===== src/rtl/alarm_trigger.sv =====
// alarm_trigger: free-running MM:SS BCD clock with a single latched alarm.
// Rings when the running time reaches the latched target; ringing ends on
// dismiss, on a fixed tick timeout, or (with ALARM_SNOOZE_EN defined) on
// snooze, which re-arms the alarm SNOOZE_MIN minutes after the current time.
//
// Handshake: alarm_valid is a level, not a valid/ready pair. While it is high
// the alarm value is final; the block samples it once on leaving IDLE and
// ignores further changes. Dropping alarm_valid forces IDLE on the next edge,
// overriding every other transition.
//
// o_state exposes the FSM state for observation (IDLE=0, ARMED=1,
// RINGING=2, DONE=3, SNOOZED=4).
module alarm_trigger #(
    parameter int unsigned RING_SECONDS = 30,
    parameter int unsigned SNOOZE_MIN   = 5
) (
    input  logic        clk,
    input  logic        resetn,
    input  logic        tick,
    input  logic        alarm_valid,
    input  logic [15:0] alarm,
    input  logic        push_c,
    input  logic        push_d,
    output logic [15:0] time_bcd,
    output logic        armed,
    output logic        ringing,
    output logic        ring_led,
    output logic [2:0]  o_state
);

`ifdef ALARM_SNOOZE_EN
    typedef enum logic [2:0] {
        ST_IDLE    = 3'd0,
        ST_ARMED   = 3'd1,
        ST_RINGING = 3'd2,
        ST_DONE    = 3'd3,
        ST_SNOOZED = 3'd4
    } state_t;
`else
    typedef enum logic [2:0] {
        ST_IDLE    = 3'd0,
        ST_ARMED   = 3'd1,
        ST_RINGING = 3'd2,
        ST_DONE    = 3'd3
    } state_t;
`endif

    state_t      r_state;
    state_t      w_next;
    logic [15:0] r_time;
    logic [15:0] r_target;
    logic [7:0]  r_ring_cnt;
    logic        r_armed;
    logic        r_ringing;
    logic        r_ring_led;

    logic [15:0] w_time_inc;
    logic        w_load_tgt;
    logic        w_snooze;
    logic        w_inc_cnt;
    logic        w_next_armed;

    // One-second BCD increment with per-digit carry, 59:59 wraps to 00:00.
    function automatic logic [15:0] bcd_inc(input logic [15:0] t);
        logic [3:0] m10, m1, s10, s1;
        {m10, m1, s10, s1} = t;
        if (s1 == 4'd9) begin
            s1 = 4'd0;
            if (s10 == 4'd5) begin
                s10 = 4'd0;
                if (m1 == 4'd9) begin
                    m1  = 4'd0;
                    m10 = (m10 == 4'd5) ? 4'd0 : m10 + 4'd1;
                end else begin
                    m1 = m1 + 4'd1;
                end
            end else begin
                s10 = s10 + 4'd1;
            end
        end else begin
            s1 = s1 + 4'd1;
        end
        return {m10, m1, s10, s1};
    endfunction

`ifdef ALARM_SNOOZE_EN
    // Add SNOOZE_MIN minutes in BCD; seconds untouched, tens-of-minutes wrap 5->0.
    function automatic logic [15:0] bcd_add_min(input logic [15:0] t);
        logic [4:0] sum;
        logic [3:0] m1, m10;
        sum = {1'b0, t[11:8]} + 5'(SNOOZE_MIN);
        if (sum >= 5'd10) begin
            m1  = 4'(sum - 5'd10);
            m10 = (t[15:12] == 4'd5) ? 4'd0 : t[15:12] + 4'd1;
        end else begin
            m1  = sum[3:0];
            m10 = t[15:12];
        end
        return {m10, m1, t[7:0]};
    endfunction
`else
    // Snooze input is present on the port but has no function in this build.
    logic w_unused_push_d;
    assign w_unused_push_d = push_d;
`endif

    // Next-state decode and per-cycle control strobes.
    always_comb begin
        w_next       = r_state;
        w_time_inc   = bcd_inc(r_time);
        w_load_tgt   = 1'b0;
        w_snooze     = 1'b0;
        w_inc_cnt    = 1'b0;
        if (!alarm_valid) begin
            w_next = ST_IDLE;
        end else begin
            case (r_state)
                ST_IDLE: begin
                    w_next     = ST_ARMED;
                    w_load_tgt = 1'b1;
                end
                ST_ARMED: begin
                    if (tick && (w_time_inc == r_target)) w_next = ST_RINGING;
                end
                ST_RINGING: begin
                    if (push_c) begin
                        w_next = ST_DONE;
`ifdef ALARM_SNOOZE_EN
                    end else if (push_d) begin
                        w_next   = ST_SNOOZED;
                        w_snooze = 1'b1;
`endif
                    end else if (tick) begin
                        if (r_ring_cnt == 8'(RING_SECONDS - 1)) w_next = ST_DONE;
                        else                                     w_inc_cnt = 1'b1;
                    end
                end
`ifdef ALARM_SNOOZE_EN
                ST_SNOOZED: begin
                    if (tick && (w_time_inc == r_target)) w_next = ST_RINGING;
                end
`endif
                ST_DONE: begin
                    w_next = ST_DONE;
                end
                default: begin
                    w_next = ST_IDLE;
                end
            endcase
        end
`ifdef ALARM_SNOOZE_EN
        w_next_armed = (w_next == ST_ARMED) || (w_next == ST_SNOOZED);
`else
        w_next_armed = (w_next == ST_ARMED);
`endif
    end

    // State register, time count, target latch, ring counter and registered outputs.
    always_ff @(posedge clk) begin
        if (!resetn) begin
            r_state    <= ST_IDLE;
            r_time     <= 16'h0000;
            r_target   <= 16'h0000;
            r_ring_cnt <= 8'd0;
            r_armed    <= 1'b0;
            r_ringing  <= 1'b0;
            r_ring_led <= 1'b0;
        end else begin
            r_state <= w_next;
            if (tick) r_time <= w_time_inc;
            if (w_load_tgt) r_target <= alarm;
`ifdef ALARM_SNOOZE_EN
            if (w_snooze) r_target <= bcd_add_min(r_time);
`endif
            if ((w_next == ST_RINGING) && (r_state != ST_RINGING)) r_ring_cnt <= 8'd0;
            else if (w_inc_cnt)                                    r_ring_cnt <= r_ring_cnt + 8'd1;
            r_armed    <= w_next_armed;
            r_ringing  <= (w_next == ST_RINGING);
            r_ring_led <= ((w_next == ST_RINGING) && (r_state == ST_RINGING))
                          ? (r_ring_led ^ w_inc_cnt) : 1'b0;
        end
    end

    assign time_bcd = r_time;
    assign armed    = r_armed;
    assign ringing  = r_ringing;
    assign ring_led = r_ring_led;
    assign o_state  = r_state;

endmodule


===== config.mk =====
export PLATFORM = asap7
export DESIGN_NAME = alarm_trigger
export DESIGN_NICKNAME = d
export VERILOG_FILES = /design/src/rtl/alarm_trigger.sv
export SDC_FILE = /design/constraint.sdc
export NUM_CORES = 1
export LEC_CHECK = 0
export ABC_AREA = 0
export BUFFER_PORTS_ARGS = -buffer_cell BUFx2_ASAP7_75t_R
export CAP_MARGIN = 30
export CORE_MARGIN = 2
export CORE_UTILIZATION = 27
export CORNER = TC
export DETAILED_ROUTE_END_ITERATION = 10
export GPL_ROUTABILITY_DRIVEN = 0
export SYNTH_ARGS = -nofsm -noshare
export SYNTH_HDL_FRONTEND = slang
export SYNTH_SLANG_ARGS = --single-unit

===== constraint.sdc =====
# times in ps, capacitances in fF
create_clock -name clk -period 980 [get_ports clk]
set_input_delay 98 -clock clk [delete_from_list [all_inputs] [get_ports clk]]
set_output_delay 98 -clock clk [all_outputs]
set_load 5 [all_outputs]

==> results of run 1 <==
[Yosys cell counts]
library cell  number  share of area [%]
OAI21x1            5                1.4
INVx2              5               0.69
AO21x1            12                2.5
AND3x1            18                3.7
AOI22x1            1               0.35
INVx5              1               0.24
AND4x2             1               0.28
OR2x2              8                1.7
INVx4              1               0.21
BUFx2             17                2.9
TIELOx1            1               0.10
NAND3x1            2               0.76
OA222x2            1               0.42
DFFHQNx1          45                 31
OA211x2           31                8.6
AND5x1             6                1.7
OR3x1              9                1.9
OR4x1              8                1.9
AND2x2            16                3.3
AO221x1            1               0.35
AND4x1            10                2.4
BUFx6f             5                1.7
BUFx3              1               0.21
AO32x1             4                1.1
NAND2x1           42                8.7
NOR2x1             9                1.9
AOI21x1            4                1.1
NOR3x1             1               0.38
XNOR2x2           11                4.2
XOR2x2            10                3.8
OA21x2            17                4.1
OR5x1             12                3.3
INVx1             23                2.4
OAI22x1            1               0.35
[state kept, by name, summed over array words and instances (netlist names)]
name,cells
armed,1
o_state,2
r_ring_cnt,8
r_target,16
ring_led,1
ringing,1
time_bcd,16
[where the power goes]
group | switching, mW | internal, mW
Clock | 0.0223 | 0.0118
Combinational | 0.00755 | 0.00814
Sequential | 0.00284 | 0.0561
[layer usage]
metal,vias up,wire length [um],global-route usage [%]
M6,0,0,0
M7,-,0,0
M1,1256,-,-
M4,30,71,1.438
M2,1751,382,9.478
M5,0,39,1.091
M3,160,438,8.249
[path summary, 6_finish.rpt]
path                    to  slack (ps)  cells past startpoint        start
max          r_ring_cnt[6]         522                      7  time_bcd[1]
min reg2reg     o_state[1]          70                      1   o_state[1]
max reg2reg  r_ring_cnt[6]         522                      7  time_bcd[1]
min             o_state[0]          57                      2  alarm_valid
[final cells by class]
cell class              instances  area, um2  share of cell area [%]
repair buffers                 41      2.989                   6.398
multi-input cells             240      25.35                   54.28
inverters                      30      1.487                   3.184
well taps                      90      2.624                   5.618
clock buffers                   5     0.5103                   1.092
tie cells                       1    0.04374                 0.09363
clock inverters                 3     0.5832                   1.248
flip-flops and latches         45      13.12                   28.09
[cell families (layout without fill, tap and decap cells)]
logic type                count (synthesis)  count (layout)  synth area share [%]
DFF                                      45              45                 31.20
and+or+nand+nor                         142             142                 31.99
other                                     1               1                0.1040
buffers and inverters                    53              79                 8.423
xor gates and xnor gates                 21              21                 8.007
AOI/OAI and AO/OA                        77              77                 20.28
[through the flow]
step | setup slack (ps) | util [%] | instance area, um2 | total power, mW
final | 522.4 | 30.96 | 46.71 | 0.1088
after global placement | 528.7 | 30.23 | 45.62 | 0.07702
after detailed placement | 528.2 | 30.23 | 45.62 | 0.07717
after CTS | 525.1 | 30.96 | 46.71 | 0.1097
after floorplan | 576.4 | - | 42.06 | 0.07459
after global routing | 514.1 | 30.96 | 46.71 | 0.1120
[layout by cell type, fill, tap and decap left out, types with 9 or more instances in the layout]
cell type	n
OR3x1	9
INVx1	23
BUFx2	41
AND2x2	16
AND3x1	18
XNOR2x2	11
OA21x2	17
DFFHQNx1	45
NOR2x1	9
OR5x1	12
AND4x1	10
NAND2x1	42
XOR2x2	10
OA211x2	31
AO21x1	12
==> qor.yml, run 1 <==
place:
  dpl.hpwl_um: 711
  dp_cells: 447
  port-buffer-count: 41
clock_network:
  cts-hold-fix-buffers: 0
  cts_max_path_buffers: 2
  postCtsSetupBuffers: 0
  cts.sinks: 45
  h-tree-depth: 2
  clk_latency_ps: 62
  numCtsBuffers: 5
  cts_tree: "done"
  post_cts_resized: 0
  cts_root_buffer: "BUFx4"
  clk_pin_slew_worst_paths_ps: 34
synth:
  ys_seq_area_share_pct: 31.20
  synth-seq-cells: 45
  yosys_warnings: 1
  ys_types: 34
  syn_nets: 361
  syn_area_per_cell_um2: 0.1241
  netlist_instances: 339
  syn_area_um2: 42.06
layout:
  stdcell_count: 455
  nets: 386
  n_fill_cell: 719
  drive_gt1_share_pct: 41.37
  syn_to_final_growth_pct: 11.06
  num_antenna_cells: 0
grt:
  grt_first_pass_wirelength_mm: 1.485
  grt_max_degree: 44
  grt_usage_pct: 4.186
  grt_pass1_vias: 2946
  overflow: 0
floorplan:
  rows: 45
  core_um2: 150.9
  start_util_pct: 27.87
  die_width_um: 16.48
  io_pins: 44
  dieArea_um2: 271.6
  die_y_um: 16.48
drt:
  drc_errors: 0
  route.vias.total: 3197
  ant_nets: 0
  wl_um: 931
  wire_per_inst_um: 2.046
  drt-pass1-iter-count: 4
  viasPerCell: 7.026
  first_iter_violations: 135
timing:
  fin_crit_sh_pct: 46.70
  fmax_ghz: 2.185
  finalSetupTns_ps: 0
  slew_violations: 0
  fin_hold_ws_ps: 56.73
  finClkSkew_ps: 6.075
  rsz0062_at_grt: "false"
  min_period_ps: 457.6
  worst_pin_slew_ps: 140.8
  finalHoldViolCount: 0
  slew_headroom_pct: 56.01
  setup_viol: 0
setup_path:
  worst-path-max-fanout: 13
  max_stage_delay_ps: 93
  cp-end-kind: "flip-flop"
  worst-path-buf-inv: 1
  critPathMostFrequentCell: "OR5x1"
  arrival_ps: 516
  path_class: "flip-flop to flip-flop"
  startpoint_type: "flip-flop"
  cp_cell_sequence: "INVx4 -> OR5x1 -> OR5x1 -> OA211x2 -> OR4x1 -> OR5x1 -> OA211x2"
  cp_top_family: "simple AND/OR/NAND/NOR gates"
  critPathRequiredTime_ps: 1038
  cpMaxStageDelayCell: "DFFHQNx1"
run_status:
  status: "complete, no violations"
pwr:
  power_leakage_nw: 42.26
  vdd_drop_max_mv: 0.6851
  power_density_mw_per_mm2: 2330
run:
  drv_cap: 0
min_path:
  holdCritPathClass: "input pin to flip-flop"
No activity file was read; power rests on OpenSTA's default activity.
==> inputs of run 2 (changes only) <==
==> constraint.sdc (replaced) <==
# times in ps, capacitances in fF
create_clock -name clk -period 400 [get_ports clk]
set_input_delay 40 -clock clk [delete_from_list [all_inputs] [get_ports clk]]
set_output_delay 40 -clock clk [all_outputs]
set_load 5 [all_outputs]
==> run 2 against run 1 <==
Effect of this change: die area unchanged; cell area up 4.3%; cell count is 4.4% higher; clock power rose to 3.2 times the previous value; maximum frequency grew 17%; count of clock-buffer cells in the layout is 2 higher; utilization up 1.3 points; largest power group unchanged; via count rose by 2.4%; global-route usage is 0.079 points higher; combinational power rose to 2.7 times the previous value.
==> qor.yml, run 2 (same netlist as run 1, synthesis figures left out) <==
run:
  drv_cap: 0  # unchanged
grt:
  grt_usage_pct: 4.265  # +0.079 points
  overflow: 0  # unchanged
  grt_max_degree: 44  # unchanged
  grt_first_pass_wirelength_mm: 1.499  # +0.94%
  grt_pass1_vias: 3021  # +2.5%
place:
  port-buffer-count: 41  # unchanged
  dpl.hpwl_um: 720  # +1.3%
drt:
  wl_um: 949  # +1.9%
  first_iter_violations: 136  # +0.74%
  drc_errors: 0  # unchanged
  viasPerCell: 6.891  # -1.9%
  wire_per_inst_um: 1.998  # -2.4%
  route.vias.total: 3273  # +2.4%
  ant_nets: 0  # unchanged
  drt-pass1-iter-count: 4  # unchanged
min_path:
  min_to: "o_state[0]"
  hold_depth: 2  # unchanged
  min_from: "alarm_valid"
  holdCritPathClass: "input pin to flip-flop"
floorplan:
  dieArea_um2: 271.6  # unchanged
  start_util_pct: 27.87  # unchanged
  die_width_um: 16.48  # unchanged
  core_um2: 150.9  # unchanged
  die_y_um: 16.48  # unchanged
  io_pins: 44  # unchanged
  rows: 45  # unchanged
layout:
  drive_gt1_share_pct: 44.68  # +3.3 points
  syn_to_final_growth_pct: 15.81
  layout_commonest_cell: "DFFHQNx1"
  nets: 406  # +5.2%
  num_antenna_cells: 0  # unchanged
  most-common-layout-cells: "DFFHQNx1 (45), NAND2x1 (42), BUFx2 (41)"
  n_fill_cell: 712  # -0.97%
clock_network:
  h-tree-depth: 2  # unchanged
  cts.sinks: 45  # unchanged
  clk_pin_slew_worst_paths_ps: 29  # -5 ps
  clk_latency_ps: 59  # -3 ps
  cts_root_buffer: "BUFx4"
  postCtsSetupBuffers: 0  # unchanged
  cts_tree: "done"
  numCtsBuffers: 5  # unchanged
  post_cts_resized: 0  # unchanged
  cts_max_path_buffers: 2  # unchanged
  cts-hold-fix-buffers: 0  # unchanged
setup_path:
  critPathRequiredTime_ps: 457  # -581 ps
  cp-end-kind: "flip-flop"
  worst-path-max-fanout: 13  # unchanged
  ff2ff_setup_slack_ps: 7  # -515 ps
  startpoint_type: "flip-flop"
  reg2reg_depth: 8  # +1
  r2r_end: "r_ring_cnt[6]"
  arrival_ps: 450  # -66 ps
  path_class: "flip-flop to flip-flop"
  reg2reg_from: "time_bcd[2]"
pwr:
  power_density_mw_per_mm2: 6045  # +160%
  vdd_drop_max_mv: 1.712  # +150%
  power_leakage_nw: 46.81  # +11%
timing:
  slew_violations: 0  # unchanged
  slew_headroom_pct: 55.53  # -0.49 points
  rsz0062_at_grt: "false"
  finalSetupTns_ps: 0  # unchanged
  worst_pin_slew_ps: 142.3  # +1.558 ps
  finClkSkew_ps: 4.079  # -1.997 ps
  fin_crit_sh_pct: 98.19  # +51 points
  fin_hold_ws_ps: 2.766  # -53.97 ps
  finalHoldViolCount: 0  # unchanged
  min_period_ps: 392.8  # -64.86 ps
  setup_viol: 0  # unchanged
  fmax_ghz: 2.546  # +17%
run_status:
  status: "complete, no violations"
run 2: cell count changes in the layout (fill, tap and decap cells not counted):
cell          change
INVx1             -1
INVx2             +1
INVx6             -1
BUFx6f            +1
BUFx24            +1
BUFx3            +19
CKINVDCx6p67      -1
BUFx10            +1
run 2: layout make-up:
class / instances / area (um2) / area share (%)
Multi-Input combinational cell: 240 / 25.35 / 52.05
Sequential cell: 45 / 13.12 / 26.94
Timing Repair Buffer: 61 / 4.797 / 9.847
Tap cell: 90 / 2.624 / 5.388
Inverter: 30 / 1.502 / 3.083
Clock buffer: 7 / 1.152 / 2.365
Clock inverter: 1 / 0.1166 / 0.2394
Tie cell: 1 / 0.04374 / 0.08979
run 2: power breakdown:
| group | switching (mW) | internal (mW) | total [mW] |
|---|---|---|---|
| Combinational | 0.0200 | 0.0218 | 0.0418 |
| Sequential | 0.00581 | 0.138 | 0.143 |
| Clock | 0.0494 | 0.0598 | 0.109 |
run 2: worst max-delay path by stage:
stage / to / slack [ps] / depth (start not counted) / start
2_1_floorplan: o_state[1] / 12 / 9 / time_bcd[2]
3_3_place_gp: r_ring_cnt[7] / 9 / 8 / time_bcd[2]
3_5_place_dp: r_ring_cnt[7] / 10 / 8 / time_bcd[2]
4_1_cts: r_ring_cnt[6] / 6 / 8 / time_bcd[2]
5_1_grt: r_ring_cnt[6] / 0.7 / 9 / time_bcd[1]
6_report: r_ring_cnt[6] / 7 / 8 / time_bcd[2]
run 2: critical path, stage by stage (launching register included):
cell,delay (ps)
DFFHQNx1,70
INVx5,15
OR5x1,64
OR5x1,51
OA211x2,36
OR4x1,39
OR5x1,52
BUFx6f,26
OA211x2,34
run 2: per-layer routing:
layer  vias up  share of wire, %  GRT usage [%]  wire length, um
M7           -                 0              0                0
M6           0                 0              0                0
M5           0               4.3          1.197               41
M4          36               9.7          1.688               92
M3         188                48          8.552              452
M2        1753                38          9.215              363
M1        1296                 -              -                -
run 2: metrics by stage:
step | std cells | worst slack, ps | power [mW] | area [um2] | util [%]
5_1_grt | 475 | 0.6887 | 0.3030 | 48.71 | 32.28
3_5_place_dp | 466 | 9.675 | 0.1909 | 47.36 | 31.38
3_3_place_gp | 466 | 9.279 | 0.1906 | 47.36 | 31.38
6_report | 475 | 7.228 | 0.2945 | 48.71 | 32.28
4_1_cts | 474 | 6.320 | 0.2969 | 48.62 | 32.22
2_1_floorplan | 339 | 11.76 | 0.1827 | 42.08 | -
==> inputs of run 3 (changes only) <==
==> constraint.sdc (replaced) <==
# times in ps, capacitances in fF
create_clock -name clk -period 440 [get_ports clk]
set_input_delay 44 -clock clk [delete_from_list [all_inputs] [get_ports clk]]
set_output_delay 44 -clock clk [all_outputs]
set_load 5 [all_outputs]
==> run 3 against run 2 <==
Effect of this change: die area unchanged; cell count decreased by 1.9%; maximum frequency decreased by 5.9%; largest power group unchanged; critical endpoint is now r_ring_cnt[7]; clock skew increased by 0.061 ps; highest routed layer unchanged; largest cell class unchanged; global-route usage about the same.
==> qor.yml, run 3 (same netlist as run 1, synthesis figures left out) <==
drt:
  route.vias.total: 3190  # -2.5%
  viasPerCell: 6.845  # -0.65%
  wl_m2_um: 382  # +5.2%
  wire_per_inst_um: 2.034  # +1.8%
  first_iter_violations: 153  # +13%
  drc_errors: 0  # unchanged
  m4_length_um: 78  # -15%
  wl_um: 948  # -0.11%
  ant_nets: 0  # unchanged
  drt-pass1-iter-count: 4  # unchanged
  m3_length_um: 448  # -0.88%
setup_path:
  critPathMostFrequentCell: "XNOR2x2"
  worst-path-max-fanout: 13  # unchanged
  cp.depth: 8  # unchanged
  cpMaxStageDelayCell: "DFFHQNx1"
  arrival_ps: 474  # +25 ps
  critPathRequiredTime_ps: 497  # +40 ps
  reg2reg_from: "time_bcd[0]"
  cp_cell_sequence: "INVx2 -> AND4x1 -> AND5x1 -> XNOR2x2 -> XNOR2x2 -> OR5x1 -> BUFx3 -> OA211x2"
  worst-path-buf-inv: 2  # unchanged
  ff2ff_setup_slack_ps: 23  # +15 ps
  endpoint: "r_ring_cnt[7]"
  reg2reg_depth: 8  # unchanged
  path_class: "flip-flop to flip-flop"
  max_stage_delay_ps: 86  # +16 ps
  startpoint_type: "flip-flop"
  startpoint: "time_bcd[0]"
  cp-end-kind: "flip-flop"
  r2r_end: "r_ring_cnt[7]"
  cp_top_family: "simple AND/OR/NAND/NOR gates"
floorplan:
  die_y_um: 16.48  # unchanged
  rows: 45  # unchanged
  start_util_pct: 27.87  # unchanged
  core_um2: 150.9  # unchanged
  dieArea_um2: 271.6  # unchanged
  die_width_um: 16.48  # unchanged
  io_pins: 44  # unchanged
timing:
  setup_viol: 0  # unchanged
  fmax_ghz: 2.395  # -5.9%
  finalSetupTns_ps: 0  # unchanged
  finClkSkew_ps: 4.139  # +0.06063 ps
  fin_crit_sh_pct: 94.88  # -3.3 points
  fin_hold_ws_ps: 7.153  # +4.387 ps
  slew_headroom_pct: 56.10  # +0.57 points
  min_period_ps: 417.5  # +24.70 ps
  finalHoldViolCount: 0  # unchanged
  worst_pin_slew_ps: 140.5  # -1.835 ps
  slew_violations: 0  # unchanged
  rsz0062_at_grt: "false"
clock_network:
  cts_max_path_buffers: 2  # unchanged
  cts_root_buffer: "BUFx4"
  clk_pin_slew_worst_paths_ps: 30  # about the same
  cts.sinks: 45  # unchanged
  post_cts_resized: 0  # unchanged
  h-tree-depth: 2  # unchanged
  postCtsSetupBuffers: 0  # unchanged
  cts-hold-fix-buffers: 0  # unchanged
  cts_tree: "done"
  numCtsBuffers: 5  # unchanged
  clk_latency_ps: 59  # about the same
grt:
  overflow: 0  # unchanged
  grt_pass1_vias: 2897  # -4.1%
  grt_max_degree: 44  # unchanged
  grt_first_pass_wirelength_mm: 1.474  # -1.7%
  grt_usage_pct: 4.228  # -0.037 points
pwr:
  power_leakage_nw: 44.91  # -4.1%
  vdd_drop_max_mv: 1.621  # -5.3%
  power_density_mw_per_mm2: 5596  # -7.4%
  power_mw: 0.2678  # -9.1%
layout:
  design_area_um2: 47.85  # -1.8%
  most-common-layout-cells: "DFFHQNx1 (45), NAND2x1 (42), BUFx2 (41)"
  n_fill_cell: 717  # +0.70%
  syn_to_final_growth_pct: 13.76
  nets: 397  # -2.2%
  drive_gt1_share_pct: 43.09  # -1.6 points
  fin_util_pct: 31.71  # -0.57 points
  num_antenna_cells: 0  # unchanged
  layout_commonest_cell: "DFFHQNx1"
place:
  port-buffer-count: 41  # unchanged
  placed_cell_area_um2: 46.58  # -1.6%
  dpl.hpwl_um: 709.1  # -1.5%
run:
  drv_cap: 0  # unchanged
run_status:
  status: "complete, no violations"
min_path:
  holdCritPathClass: "input pin to flip-flop"
run 3: where the power goes:
part / switching (mW) / internal, mW
combinational: 0.0178 / 0.0189
sequential: 0.00562 / 0.125
clock: 0.0459 / 0.0544
total: 0.0693 / 0.198
run 3: how the worst min path moves through the flow:
stage	start	endpoint	cells after the start
3_3_place_gp	o_state[1]	o_state[1]	1
4_1_cts	alarm_valid	o_state[0]	2
2_1_floorplan	alarm_valid	o_state[0]	1
3_5_place_dp	o_state[1]	o_state[1]	1
5_1_grt	alarm_valid	o_state[0]	2
6_report	alarm_valid	o_state[0]	2
run 3: through the flow:
step / std cells / worst slack (ps)
final: 466 / 22.53
after global routing: 466 / 13.46
after CTS: 466 / 25.98
after detailed placement: 458 / 32.22
after global placement: 458 / 30.54
after floorplan: 339 / 36.42
run 3: metal layers:
layer  share of wire [%]  GRT usage (%)  up-vias
M1                     -              -     1278
M2                    40          9.624     1717
M3                    47          8.148      158
M4                   8.2          1.570       37
M5                   4.0          1.182        0
M6                     0              0        0
M7                     0              0        -
run 3: final cells by class:
type,instances,area [um2],area share [%]
Clock inverter,1,0.1166,0.2438
Timing Repair Buffer,52,3.951,8.257
Tap cell,90,2.624,5.484
Inverter,30,1.487,3.108
Clock buffer,7,1.152,2.407
Sequential cell,45,13.12,27.42
Multi-Input combinational cell,240,25.35,52.99
Tie cell,1,0.04374,0.09141
run 3: worst reg2reg max path, stage delays in order, from the launching register on:
cell and delay, ps:
DFFHQNx1 86, INVx2 39, AND4x1 61, AND5x1 50, XNOR2x2 39, XNOR2x2 26
OR5x1 42, BUFx3 31, OA211x2 42
